--- config.mk ---
export PLATFORM = ihp-sg13g2
export DESIGN_NAME = auto_load_seq
export DESIGN_NICKNAME = d
export VERILOG_FILES = /design/src/rtl/al_pkg.sv /design/src/rtl/al_rd_timer.sv /design/src/rtl/auto_load_seq.sv
export SDC_FILE = /design/constraint.sdc
export NUM_CORES = 1
export LEC_CHECK = 0
export BUFFER_PORTS_ARGS = -buffer_cell sg13g2_buf_2
export CORE_ASPECT_RATIO = 0.8
export CORE_UTILIZATION = 40
export DETAILED_ROUTE_END_ITERATION = 12
export MAX_ROUTING_LAYER = Metal4
export PLACE_DENSITY = 0.58
export SYNTH_ARGS = -nofsm -noshare
export SYNTH_HDL_FRONTEND = slang
export SYNTH_HIERARCHICAL = 1
export SYNTH_SLANG_ARGS = --single-unit
--- constraint.sdc ---
create_clock -name CLK -period 1.5 [get_ports CLK]
set_clock_uncertainty 0.05 [all_clocks]
set_input_delay 0.3 -clock CLK [delete_from_list [all_inputs] [get_ports CLK]]
set_output_delay 0.3 -clock CLK [all_outputs]
set_load 0.01 [all_outputs]
--- src/rtl/al_pkg.sv ---
// rtl/al_pkg.sv - state encoding and default parameters for auto_load_seq (ST_CHK only with AL_CHKSUM_EN)
package al_pkg;

    localparam int          NWORDS_DEF    = 16;
    localparam logic [11:0] BASE_ADDR_DEF = 12'h000;
    localparam int          RD_TMO_DEF    = 255;

    typedef enum logic [2:0] {
        ST_IDLE  = 3'd0,
        ST_REQ   = 3'd1,
        ST_WAIT  = 3'd2,
        ST_WRITE = 3'd3,
`ifdef AL_CHKSUM_EN
        ST_CHK   = 3'd4,
`endif
        ST_DONE  = 3'd5
    } al_state_t;

endpackage

--- src/rtl/al_rd_timer.sv ---
// rtl/al_rd_timer.sv - per-word read timeout counter, saturating at 255
module al_rd_timer
    import al_pkg::*;
#(
    parameter int RD_TMO = RD_TMO_DEF
) (
    input  logic CLK,
    input  logic RST,
    input  logic clr,
    input  logic en,
    output logic expired
);

    localparam logic [7:0] TMO_LAST = 8'(RD_TMO - 1);

    logic [7:0] cnt;

    always_ff @(posedge CLK) begin
        if (RST || clr) begin
            cnt <= '0;
        end else if (en && cnt != 8'hFF) begin
            cnt <= cnt + 8'd1;
        end
    end

    // cnt lags the wait-cycle count by one, so this fires on the RD_TMO-th wait cycle
    assign expired = (cnt >= TMO_LAST);

endmodule

--- src/rtl/auto_load_seq.sv ---
// rtl/auto_load_seq.sv - power-on parameter auto-load sequencer (optional checksum word: AL_CHKSUM_EN)
module auto_load_seq
    import al_pkg::*;
#(
    parameter int          NWORDS    = NWORDS_DEF,
    parameter logic [11:0] BASE_ADDR = BASE_ADDR_DEF,
    parameter int          RD_TMO    = RD_TMO_DEF
) (
    input  logic        CLK,
    input  logic        RST,
    input  logic        AL_START,
    output logic        AL_DONE,
    output logic        AL_ERR,
    output logic        RD_EN,
    output logic [11:0] RD_ADDR,
    input  logic [15:0] RD_DATA,
    input  logic        RD_VLD,
    output logic        REG_WE,
    output logic [5:0]  REG_ADDR,
    output logic [15:0] REG_DATA,
    output logic [2:0]  AL_STATE
);

    localparam logic [6:0] LAST_IDX = 7'(NWORDS);

    al_state_t   state;
    logic [6:0]  idx;
    logic [15:0] word_q;
    logic        prev_start;
    logic        start_rise;
    logic        busy;
    logic        vld_ok;
    logic        tmr_clr;
    logic        tmr_en;
    logic        tmr_exp;
`ifdef AL_CHKSUM_EN
    logic [15:0] sum_q;
    logic        chk_issued;
`endif

    assign start_rise = AL_START && !prev_start;
    // data can never be valid in the strobe cycle itself
    assign vld_ok     = RD_VLD && !RD_EN;
    assign AL_STATE   = state;

`ifdef AL_CHKSUM_EN
    assign tmr_clr = (state == ST_REQ) || (state == ST_CHK && !chk_issued);
    assign tmr_en  = (state == ST_WAIT) || (state == ST_CHK && chk_issued);
    assign busy    = (state == ST_REQ) || (state == ST_WAIT) || (state == ST_WRITE) || (state == ST_CHK);
`else
    assign tmr_clr = (state == ST_REQ);
    assign tmr_en  = (state == ST_WAIT);
    assign busy    = (state == ST_REQ) || (state == ST_WAIT) || (state == ST_WRITE);
`endif

    al_rd_timer #(
        .RD_TMO (RD_TMO)
    ) u_rd_timer (
        .CLK     (CLK),
        .RST     (RST),
        .clr     (tmr_clr),
        .en      (tmr_en),
        .expired (tmr_exp)
    );

    always_ff @(posedge CLK) begin
        if (RST) begin
            state      <= ST_IDLE;
            AL_DONE    <= 1'b1;
            AL_ERR     <= 1'b0;
            RD_EN      <= 1'b0;
            RD_ADDR    <= '0;
            REG_WE     <= 1'b0;
            REG_ADDR   <= '0;
            REG_DATA   <= '0;
            idx        <= '0;
            word_q     <= '0;
            prev_start <= 1'b0;
`ifdef AL_CHKSUM_EN
            sum_q      <= '0;
            chk_issued <= 1'b0;
`endif
        end else begin
            prev_start <= AL_START;
            RD_EN      <= 1'b0;
            REG_WE     <= 1'b0;
            if (busy && !AL_START) begin
                AL_ERR  <= 1'b1;
                AL_DONE <= 1'b1;
                state   <= ST_DONE;
            end else begin
                case (state)
                    ST_IDLE, ST_DONE: begin
                        AL_DONE <= 1'b1;
                        if (start_rise) begin
                            AL_DONE <= 1'b0;
                            AL_ERR  <= 1'b0;
                            idx     <= '0;
                            state   <= ST_REQ;
`ifdef AL_CHKSUM_EN
                            sum_q      <= '0;
                            chk_issued <= 1'b0;
`endif
                        end
                    end
                    ST_REQ: begin
                        RD_EN   <= 1'b1;
                        RD_ADDR <= BASE_ADDR + {5'd0, idx};
                        state   <= ST_WAIT;
                    end
                    ST_WAIT: begin
                        if (vld_ok) begin
                            word_q <= RD_DATA;
`ifdef AL_CHKSUM_EN
                            sum_q  <= sum_q + RD_DATA;
`endif
                            state  <= ST_WRITE;
                        end else if (tmr_exp) begin
                            AL_ERR  <= 1'b1;
                            AL_DONE <= 1'b1;
                            state   <= ST_DONE;
                        end
                    end
                    ST_WRITE: begin
                        REG_WE   <= 1'b1;
                        REG_ADDR <= idx[5:0];
                        REG_DATA <= word_q;
                        idx      <= idx + 7'd1;
                        if (idx + 7'd1 < LAST_IDX) begin
                            state <= ST_REQ;
                        end else begin
`ifdef AL_CHKSUM_EN
                            state <= ST_CHK;
`else
                            state <= ST_DONE;
`endif
                        end
                    end
`ifdef AL_CHKSUM_EN
                    ST_CHK: begin
                        // first cycle issues the checksum read, then waits like ST_WAIT
                        if (!chk_issued) begin
                            RD_EN      <= 1'b1;
                            RD_ADDR    <= BASE_ADDR + 12'(NWORDS);
                            chk_issued <= 1'b1;
                        end else if (vld_ok) begin
                            if (RD_DATA != sum_q) begin
                                AL_ERR <= 1'b1;
                            end
                            state <= ST_DONE;
                        end else if (tmr_exp) begin
                            AL_ERR  <= 1'b1;
                            AL_DONE <= 1'b1;
                            state   <= ST_DONE;
                        end
                    end
`endif
                    default: state <= ST_IDLE;
                endcase
            end
        end
    end

endmodule

==> reports/results.ini, run 1 <==
[yosys]
synth-compound-area-share = 0.1218
synth_xor_area_frac = 0.007367
synth-seq-cells = 68
synth_top_cell_area_share = 0.5635
syn_inst = 361
synth_flop_cell = dfrbpq_1
synth_comb_area_leader = simple AND/OR/NAND/NOR gates
synth_area_leaders = dfrbpq_1 56%, nand2_1 12%, a21oi_1 9.2%
synth_cell_types = 31
yosysTopAreaCell = dfrbpq_1
synth_common_cells = 97 x nand2_1, 68 x dfrbpq_1, 60 x a21oi_1
synthesis.area_um2 = 5911
synthMuxAreaShare = 0
ys_warn_count = 4
ys_seq_area_frac = 0.5635
synth.most_common_cell = nand2_1
syn_avg_cell_area_um2 = 16.37
synthSimpleGateAreaFrac = 0.2437

[setup_path]
required_ns = 1.65
slowest_delay_ns = 0.24
endpoint_kind = register
path_max_fanout = 8
crit_path_cell_trace = nor2_1 > nand3_1 > nor2_2 > buf_1 > nand2_1 > a21oi_1
cp-start-kind = register
cp_slowest_cell = dfrbpq_1
cp.arrival_ns = 1.46
r2r_start = AL_STATE[2]
cp_num_buf_inv = 1
critPathLaunch = AL_STATE[2]
cp_top_family = simple AND/OR/NAND/NOR gates
crit_type = register to register

[clock_network]
clk_path_buf_depth = 2
numCtsBuffers = 17
cts_tree = done
clk_pin_slew_ns = 0.03
clockRootBuffer = buf_4
clk_latency_ns = 0.33
htreeDepth = 4
postCtsResizedCells = 0
postCtsSetupBuffers = 0
cts.sinks = 68
holdBufCountCts = 0

[sta]
rsz0062_at_grt = no
setup_viol = 0
drv_fanout = 1
fin_setup_tns_ns = 0
period_needed_ns = 1.314
fmax_ghz = 0.7610
finalHoldViolCount = 0
tightest_slew_ns = 0.3207
timing.slew.headroom = 0.8721
timing.final.crit_share = 0.8760
maxSlewViolCount = 0

[placed_design]
portBuffers = 55
gp_congestion = 0.5821
dpl-instance-area_um2 = 6862
hpwlAfterDp_um = 8461

[routing]
ant_nets = 0
wl_um = 11060
drt_first_iter_violations = 129
viasPerCell = 5.322
drcViolationCount = 0
via_count = 2757
avgRoutedWirePerCell_um = 21.35
firstDrtPassIters = 4

[global_routing]
grt_use_total = 0.09033
grt_max_degree = 17
grt_remaining_overflow = 0
grt_first_pass_wirelength_um = 17850
antenna_found_initial = 0
grt_pass1_vias = 2912

[power]
internal_power_mw = 3.383
power_frac_clock = 0.335
p_sw_mw = 0.6988
pwr-share-comb = 0.054
p_per_area_nw_per_um2 = 557.7
leakagePower_nw = 457.6
max-vdd-ir-drop_v = 0.01231
seq_power_share = 0.611
p_sw_frac = 0.1712

[floorplan]
row_count = 28
tap_cells = 0
num_io_pins = 61
die_w_um = 170.9
dieArea_um2 = 24570
start_util = 0.4126
core_um2 = 14330
die_height_um = 143.7

[finish]
area_growth_syn_to_layout_pct = 23.82
antennaDiodeCount = 0
stdcell_area_um2 = 7319
drive_above_1_share = 0.1544
nets = 528

[min_path]
hp-start = RD_DATA[12]
min_path_type = input port to register

[run_status]
status = finished with violations
violations = fanout limit

[job]
cap_viol_max_count = 0

==> worst reg2reg max path: stages (launching register included) <==
cell and delay [ns]:
dfrbpq_1 0.24, nor2_1 0.17, nand3_1 0.21, nor2_2 0.20
buf_1 0.17, nand2_1 0.07, a21oi_1 0.07
==> layer usage <==
metal	vias to the layer above	GRT usage	wire length, um
Metal1	1490	-	-
Metal2	1226	0.1535	5641
Metal3	41	0.1091	5190
Metal4	0	0.002288	228
Metal5	-	-	0
==> layout make-up <==
| class | instances | area, um2 |
|---|---|---|
| fill | 884 | 7007 |
| sequential | 68 | 3331 |
| multi-input combinational | 253 | 2204 |
| timing repair buffer | 85 | 742.1 |
| tie | 73 | 529.8 |
| clock buffer | 17 | 391.9 |
| clock inverter | 12 | 65.32 |
| inverter | 10 | 54.43 |
==> cell usage in the layout (no fill, tap or decap), types with 4 or more instances in the layout <==
cell type / Yosys / final
o21ai_1: 9 / 9
nand4_1: 4 / 4
tielo: 1 / 5
inv_1: 10 / 22
and2_1: 5 / 5
nand3_1: 7 / 7
nand2_1: 97 / 97
tiehi: 2 / 68
buf_8: 4 / 17
buf_2: 5 / 56
nor2_1: 18 / 18
buf_1: 14 / 27
nor2b_1: 4 / 4
or2_1: 6 / 6
nor3_1: 13 / 13
a21oi_1: 60 / 60
dfrbpq_1: 68 / 68
and4_1: 5 / 5
a221oi_1: 5 / 5
==> sequential cells by signal, summed over array words and instances (netlist names) <==
name	count
AL_DONE	1
REG_WE	1
RD_ADDR	7
REG_ADDR	6
idx	7
u_rd_timer/cnt	8
AL_ERR	1
word_q	16
REG_DATA	16
AL_STATE	3
prev_start	1
RD_EN	1
==> final timing paths <==
| kind | to | slack, ns | depth (start not counted) |
|---|---|---|---|
| max reg2reg | word_q[15] | 0.19 | 6 |
| min reg2reg | REG_DATA[12] | 0.24 | 2 |
| max | word_q[15] | 0.19 | 6 |
| min | word_q[12] | 0.09 | 3 |
==> power by group through the flow <==
| stage | registers [mW] | clock network [mW] | logic [mW] |
|---|---|---|---|
| detailed placement | 2.52 | 0 | 0.216 |
| CTS | 2.49 | 1.40 | 0.217 |
| global route | 2.50 | 1.48 | 0.247 |
| floorplan | 2.52 | 0 | 0.148 |
| finish | 2.50 | 1.37 | 0.219 |
| global placement | 2.52 | 0 | 0.214 |
==> logic make-up (layout without fill, tap and decap cells) <==
kind of cell / count (synthesis) / in the layout
other: 3 / 73
and+or+nand+nor: 174 / 174
DFF: 68 / 68
buffers and inverters: 37 / 124
AOI/OAI and AO/OA: 76 / 76
xor gates and xnor gates: 3 / 3
==> per-stage QoR <==
stage                 util  setup WS [ns]  total power, mW  hold slack (ns)  std cells
global placement    0.4790         0.1880            2.735           0.2289        489
detailed placement  0.4790         0.1687            2.737           0.2313        489
global route        0.5109        0.01857            4.226          0.06616        518
floorplan                -         0.3925            2.667           0.2233        431
CTS                 0.5109         0.1564            4.113          0.08076        518
finish              0.5109         0.1860            4.082          0.09300        518
(Power assumes the default switching activity.)
==> run 2: changes to the inputs <==
--- a/config.mk
+++ b/config.mk
@@ -7,10 +7,11 @@
 export LEC_CHECK = 0
 export BUFFER_PORTS_ARGS = -buffer_cell sg13g2_buf_2
 export CORE_ASPECT_RATIO = 0.8
-export CORE_UTILIZATION = 40
+export CORE_UTILIZATION = 30
 export DETAILED_ROUTE_END_ITERATION = 12
 export MAX_ROUTING_LAYER = Metal4
-export PLACE_DENSITY = 0.58
+export PLACE_DENSITY = 0.45
+export SKIP_CTS_REPAIR_TIMING = 1
 export SYNTH_ARGS = -nofsm -noshare
 export SYNTH_HDL_FRONTEND = slang
 export SYNTH_HIERARCHICAL = 1
==> run 2 against run 1 <==
Compared with the run above: the run still ends with fanout limit unresolved; final cell count is 0.19% lower; first-iteration DRC count fell by 28%; sequential share of layout area shrank 2.0 points; global-route usage shrank 1.6 points; worst setup slack worse by 0.028 ns; non-clock buffer count down 1; combinational power about the same; critical path type unchanged; largest cell class unchanged.
==> reports/results.ini, run 2 (same netlist as run 1, synthesis figures left out) <==
[min_path]
hp-start = RD_DATA[10]
hold_depth = 3  ; unchanged
min_to = word_q[10]
min_path_type = input port to register

[clock_network]
cts_tree = done
numCtsBuffers = 17  ; unchanged
clockRootBuffer = buf_8
cts.sinks = 68  ; unchanged
clk_latency_ns = 0.30  ; -0.03 ns
clk_path_buf_depth = 2  ; unchanged
htreeDepth = 4  ; unchanged
clk_pin_slew_ns = 0.03  ; about the same

[sta]
maxSlewViolCount = 0  ; unchanged
timing.slew.headroom = 0.8652  ; -0.006888
period_needed_ns = 1.342  ; +0.02773 ns
drv_fanout = 1  ; unchanged
fmax_ghz = 0.7453  ; -2.1%
finalHoldViolCount = 0  ; unchanged
tightest_slew_ns = 0.3380  ; +0.01727 ns
fin_setup_tns_ns = 0  ; unchanged
setup_viol = 0  ; unchanged
timing.final.crit_share = 0.8945  ; +0.01849
hold_slack_ns = 0.1238  ; +0.03078 ns
rsz0062_at_grt = no

[finish]
final_common_cell = nand2_1
fillers = 1224  ; +38%
largestRegisters = REG_DATA: 16 flops, word_q: 16 flops, u_rd_timer/cnt: 8 flops
antennaDiodeCount = 0  ; unchanged
drive_above_1_share = 0.1528  ; -0.001636
area_growth_syn_to_layout_pct = 29.47
nets = 527  ; -0.19%
final_cell_mix = 97 x nand2_1, 68 x dfrbpq_1, 68 x tiehi

[routing]
drcViolationCount = 0  ; unchanged
ant_nets = 0  ; unchanged
drt_first_iter_violations = 93  ; -28%
wl_um = 11650  ; +5.3%
firstDrtPassIters = 7  ; +3
via_count = 2695  ; -2.2%
avgRoutedWirePerCell_um = 22.53  ; +5.5%
viasPerCell = 5.213  ; -2.1%

[global_routing]
antenna_found_initial = 0  ; unchanged
grt_max_degree = 17  ; unchanged
grt_use_total = 0.07482  ; -0.01550
grt_remaining_overflow = 0  ; unchanged
grt_first_pass_wirelength_um = 18650  ; +4.5%
grt_pass1_vias = 2891  ; -0.72%

[setup_path]
cp.arrival_ns = 1.43  ; -0.03 ns
r2r_setup_slack_ns = 0.16  ; -0.03 ns
r2r-end = AL_STATE[0]
r2r.worst_path.cells = 8  ; +2
crit_type = register to register
endpoint_kind = register
crit_path_cell_trace = and4_1 > nand3_1 > inv_1 > nor2b_1 > a22oi_1 > or2_1 > nand3_1 > a221oi_1
cpMostUsedCell = nand3_1
required_ns = 1.59  ; -0.06 ns
path_max_fanout = 7  ; -1
cp-start-kind = register
r2r_start = u_rd_timer/cnt[5]
cp_slowest_cell = dfrbpq_1
slowest_delay_ns = 0.23  ; about the same

[placed_design]
hpwlAfterDp_um = 9002  ; +6.4%
portBuffers = 55  ; unchanged
gp_congestion = 0.5852  ; +0.53%

[floorplan]
die_height_um = 160.6  ; +12%
dieArea_um2 = 30820  ; +25%
start_util = 0.3123  ; -0.1003
num_io_pins = 61  ; unchanged
die_w_um = 191.9  ; +12%
tap_cells = 0  ; unchanged
core_um2 = 18930  ; +32%
row_count = 32  ; +14%

[run_status]
violations = fanout limit
status = finished with violations

[power]
p_per_area_nw_per_um2 = 652.6  ; +17%
leakagePower_nw = 735.0  ; +61%
max-vdd-ir-drop_v = 0.01101  ; -11%

[job]
cap_viol_max_count = 0  ; unchanged

==> run 2: cell count changes in the layout (fill, tap and decap cells not counted), sizes merged <==
cell,before,now
buf,102,101
==> run 2: layer usage <==
metal	track usage	routed length [um]	vias up
Metal1	-	-	1492
Metal2	0.1263	6039	1187
Metal3	0.09324	5573	16
Metal4	0	33	0
Metal5	-	0	-
==> run 2: worst max-delay path by stage <==
stage,from,endpoint,slack (ns)
2_1_floorplan,u_rd_timer/cnt[5],AL_STATE[0],0.39
3_3_place_gp,u_rd_timer/cnt[5],AL_STATE[0],0.17
3_5_place_dp,u_rd_timer/cnt[5],AL_STATE[0],0.19
4_1_cts,u_rd_timer/cnt[5],AL_STATE[0],0.17
5_1_grt,AL_STATE[1],idx[4],0.05
6_report,u_rd_timer/cnt[5],AL_STATE[0],0.16
==> run 2: critical path: cells and delay by family (launching register included) <==
family                 cells  cell delay [ns]
buffers and inverters      1             0.07
and+or+nand+nor            5             0.61
AOI/OAI and AO/OA          2             0.24
DFF                        1             0.23
==> run 2: metrics by stage <==
| stage | instance area [um2] | total power, mW | std cells | setup slack [ns] | util |
|---|---|---|---|---|---|
| 2_1_floorplan | 6419 | 2.667 | 431 | 0.3925 | - |
| 3_3_place_gp | 6838 | 2.741 | 488 | 0.1734 | 0.3613 |
| 3_5_place_dp | 6838 | 2.739 | 488 | 0.1908 | 0.3613 |
| 4_1_cts | 7653 | 5.049 | 517 | 0.1714 | 0.4043 |
| 5_1_grt | 7653 | 5.169 | 517 | 0.05479 | 0.4043 |
| 6_report | 7653 | 4.995 | 517 | 0.1582 | 0.4043 |
==> run 2: cell type report <==
cell class              instances  area (um2)  share of cell area
clock buffers                  17       749.3             0.09791
clock inverters                12       65.32            0.008535
inverters                      10       54.43            0.007112
multi-input cells             253        2204              0.2881
flip-flops and latches         68        3331              0.4353
tie cells                      73       529.8             0.06923
repair buffers                 84       718.5             0.09388
==> run 2: power breakdown <==
group	switching, mW	internal, mW
clock network	0.660	1.62
logic	0.145	0.0745
registers	0.0138	2.48
total	0.819	4.18
==> run 3: changes to the inputs <==
--- a/config.mk
+++ b/config.mk
@@ -7,10 +7,10 @@
 export LEC_CHECK = 0
 export BUFFER_PORTS_ARGS = -buffer_cell sg13g2_buf_2
 export CORE_ASPECT_RATIO = 0.8
-export CORE_UTILIZATION = 30
+export CORE_UTILIZATION = 55
 export DETAILED_ROUTE_END_ITERATION = 12
 export MAX_ROUTING_LAYER = Metal4
-export PLACE_DENSITY = 0.45
+export PLACE_DENSITY = 0.77
 export SKIP_CTS_REPAIR_TIMING = 1
 export SYNTH_ARGS = -nofsm -noshare
 export SYNTH_HDL_FRONTEND = slang
==> run 3 against run 2 <==
Compared with the run above: the run still ends with fanout limit unresolved; critical path depth shrank 2; routed wire length fell by 7.7%; global-route usage grew 3.3 points; non-clock buffer count grew 2; clock power shrank 41%; worst setup slack lost 0.049 ns; final cell count up 0.39%; combinational power grew 5%; core utilization increased by 30 points; design area down 4.1%; maximum frequency down 3.5%; largest power group unchanged.
==> reports/results.ini, run 3 (same netlist as run 1, synthesis figures left out) <==
[run_status]
status = finished with violations
violations = fanout limit

[sta]
tightest_slew_ns = 0.3501  ; +0.01216 ns
fin_setup_tns_ns = 0  ; unchanged
timing.final.crit_share = 0.9269  ; +0.03239
rsz0062_at_grt = no
maxSlewViolCount = 0  ; unchanged
drv_fanout = 1  ; unchanged
fmax_ghz = 0.7192  ; -3.5%
setup_viol = 0  ; unchanged
hold_slack_ns = 0.09011  ; -0.03367 ns
timing.slew.headroom = 0.8604  ; -0.004847
period_needed_ns = 1.390  ; +0.04859 ns
finalHoldViolCount = 0  ; unchanged

[clock_network]
numCtsBuffers = 17  ; unchanged
clk_latency_ns = 0.33  ; +0.03 ns
clk_path_buf_depth = 2  ; unchanged
cts.sinks = 68  ; unchanged
clk_pin_slew_ns = 0.03  ; about the same
clockRootBuffer = buf_4
htreeDepth = 4  ; unchanged
cts_tree = done

[routing]
avgRoutedWirePerCell_um = 20.71  ; -8.1%
firstDrtPassIters = 4  ; -3
ant_nets = 0  ; unchanged
viasPerCell = 5.382  ; +3.2%
wl_um = 10750  ; -7.7%
via_count = 2793  ; +3.6%
drt_first_iter_violations = 169  ; +82%
drcViolationCount = 0  ; unchanged

[finish]
final_common_cell = nand2_1
finish.utilization = 0.7021  ; +0.2978
nets = 529  ; +0.38%
drive_above_1_share = 0.1599  ; +0.007118
largestRegisters = REG_DATA: 16 flops, word_q: 16 flops, u_rd_timer/cnt: 8 flops
antennaDiodeCount = 0  ; unchanged
final_cell_mix = 97 x nand2_1, 68 x dfrbpq_1, 68 x tiehi
area_growth_syn_to_layout_pct = 24.13

[placed_design]
portBuffers = 55  ; unchanged
hpwlAfterDp_um = 8289  ; -7.9%
gp_congestion = 0.6417  ; +9.7%

[floorplan]
tap_cells = 0  ; unchanged
die_height_um = 127.7  ; -20%
dieArea_um2 = 19280  ; -37%
num_io_pins = 61  ; unchanged
row_count = 24  ; -25%
die_w_um = 150.9  ; -21%
core_um2 = 10450  ; -45%
start_util = 0.5656  ; +0.2533

[power]
leakagePower_nw = 228.3  ; -69%
p_per_area_nw_per_um2 = 553.3  ; -15%
max-vdd-ir-drop_v = 0.005712  ; -48%

[setup_path]
required_ns = 1.64  ; +0.05 ns
cpMostUsedCell = buf_1
crit_type = register to register
endpoint_kind = register
critPathLaunch = AL_STATE[0]
r2r.worst_path.cells = 6  ; -2
cp-start-kind = register
endpoint = idx[4]
cp_slowest_cell = a221oi_1
r2r-end = idx[4]
r2r_start = AL_STATE[0]
crit_path_cell_trace = buf_1 > buf_1 > a221oi_1 > nand2b_1 > nor2_1 > nor3_1
cp.arrival_ns = 1.53  ; +0.10 ns
path_max_fanout = 8  ; +1
r2r_setup_slack_ns = 0.11  ; -0.05 ns
slowest_delay_ns = 0.35  ; +0.12 ns

[global_routing]
grt_remaining_overflow = 0  ; unchanged
grt_first_pass_wirelength_um = 16730  ; -10%
grt_use_total = 0.1077  ; +0.03292
grt_pass1_vias = 2814  ; -2.7%
antenna_found_initial = 0  ; unchanged
grt_max_degree = 17  ; unchanged

[min_path]
min_path_type = input port to register

[job]
cap_viol_max_count = 0  ; unchanged

-- run 3: cell count changes in the layout (fill, tap and decap cells not counted), sizes merged --
cell and change:
buf +2
-- run 3: worst min path at each step --
stage	cells after the start	start	end
2_1_floorplan	2	word_q[0]	REG_DATA[0]
3_3_place_gp	2	word_q[5]	REG_DATA[5]
3_5_place_dp	2	word_q[1]	REG_DATA[1]
4_1_cts	3	RD_DATA[1]	word_q[1]
5_1_grt	3	RD_DATA[1]	word_q[1]
6_report	3	RD_DATA[1]	word_q[1]
-- run 3: final cells by class --
| cell class | instances | area (um2) |
|---|---|---|
| sequential | 68 | 3331 |
| fill | 519 | 3114 |
| multi-input combinational | 253 | 2204 |
| timing repair buffer | 86 | 760.2 |
| tie | 73 | 529.8 |
| clock buffer | 17 | 391.9 |
| clock inverter | 12 | 65.32 |
| inverter | 10 | 54.43 |
-- run 3: routing by layer --
metal | GRT usage | vias up | wire [um] | share of wire
Metal3 | 0.1243 | 54 | 4671 | 0.43
Metal4 | 0.0007196 | 0 | 283 | 0.026
Metal1 | - | 1490 | - | -
Metal5 | - | - | 0 | 0
Metal2 | 0.1936 | 1249 | 5793 | 0.54
-- run 3: through the flow --
stage               instance area (um2)  std cells  setup WS [ns]  power (mW)
finish                             7337        519         0.1096       4.060
global route                       7337        519        0.04223       4.187
CTS                                7337        519         0.1273       4.078
detailed placement                 6880        490         0.1621       2.734
global placement                   6873        489         0.2170       2.728
floorplan                          6419        431         0.3925       2.667
-- run 3: where the power goes --
group          internal (mW)  switching, mW  total, mW
sequential              2.48        0.00929       2.49
combinational         0.0774          0.152      0.229
clock                  0.826          0.515       1.34
total                   3.38          0.676       4.06
-- run 3: worst max-delay path, delay by kind of cell, from the launching register on --
| family | cells | cell delay, ns |
|---|---|---|
| flip-flops | 1 | 0.18 |
| buffers and inverters | 2 | 0.31 |
| AO/OA/AOI/OAI | 1 | 0.35 |
| AND/OR/NAND/NOR | 3 | 0.36 |
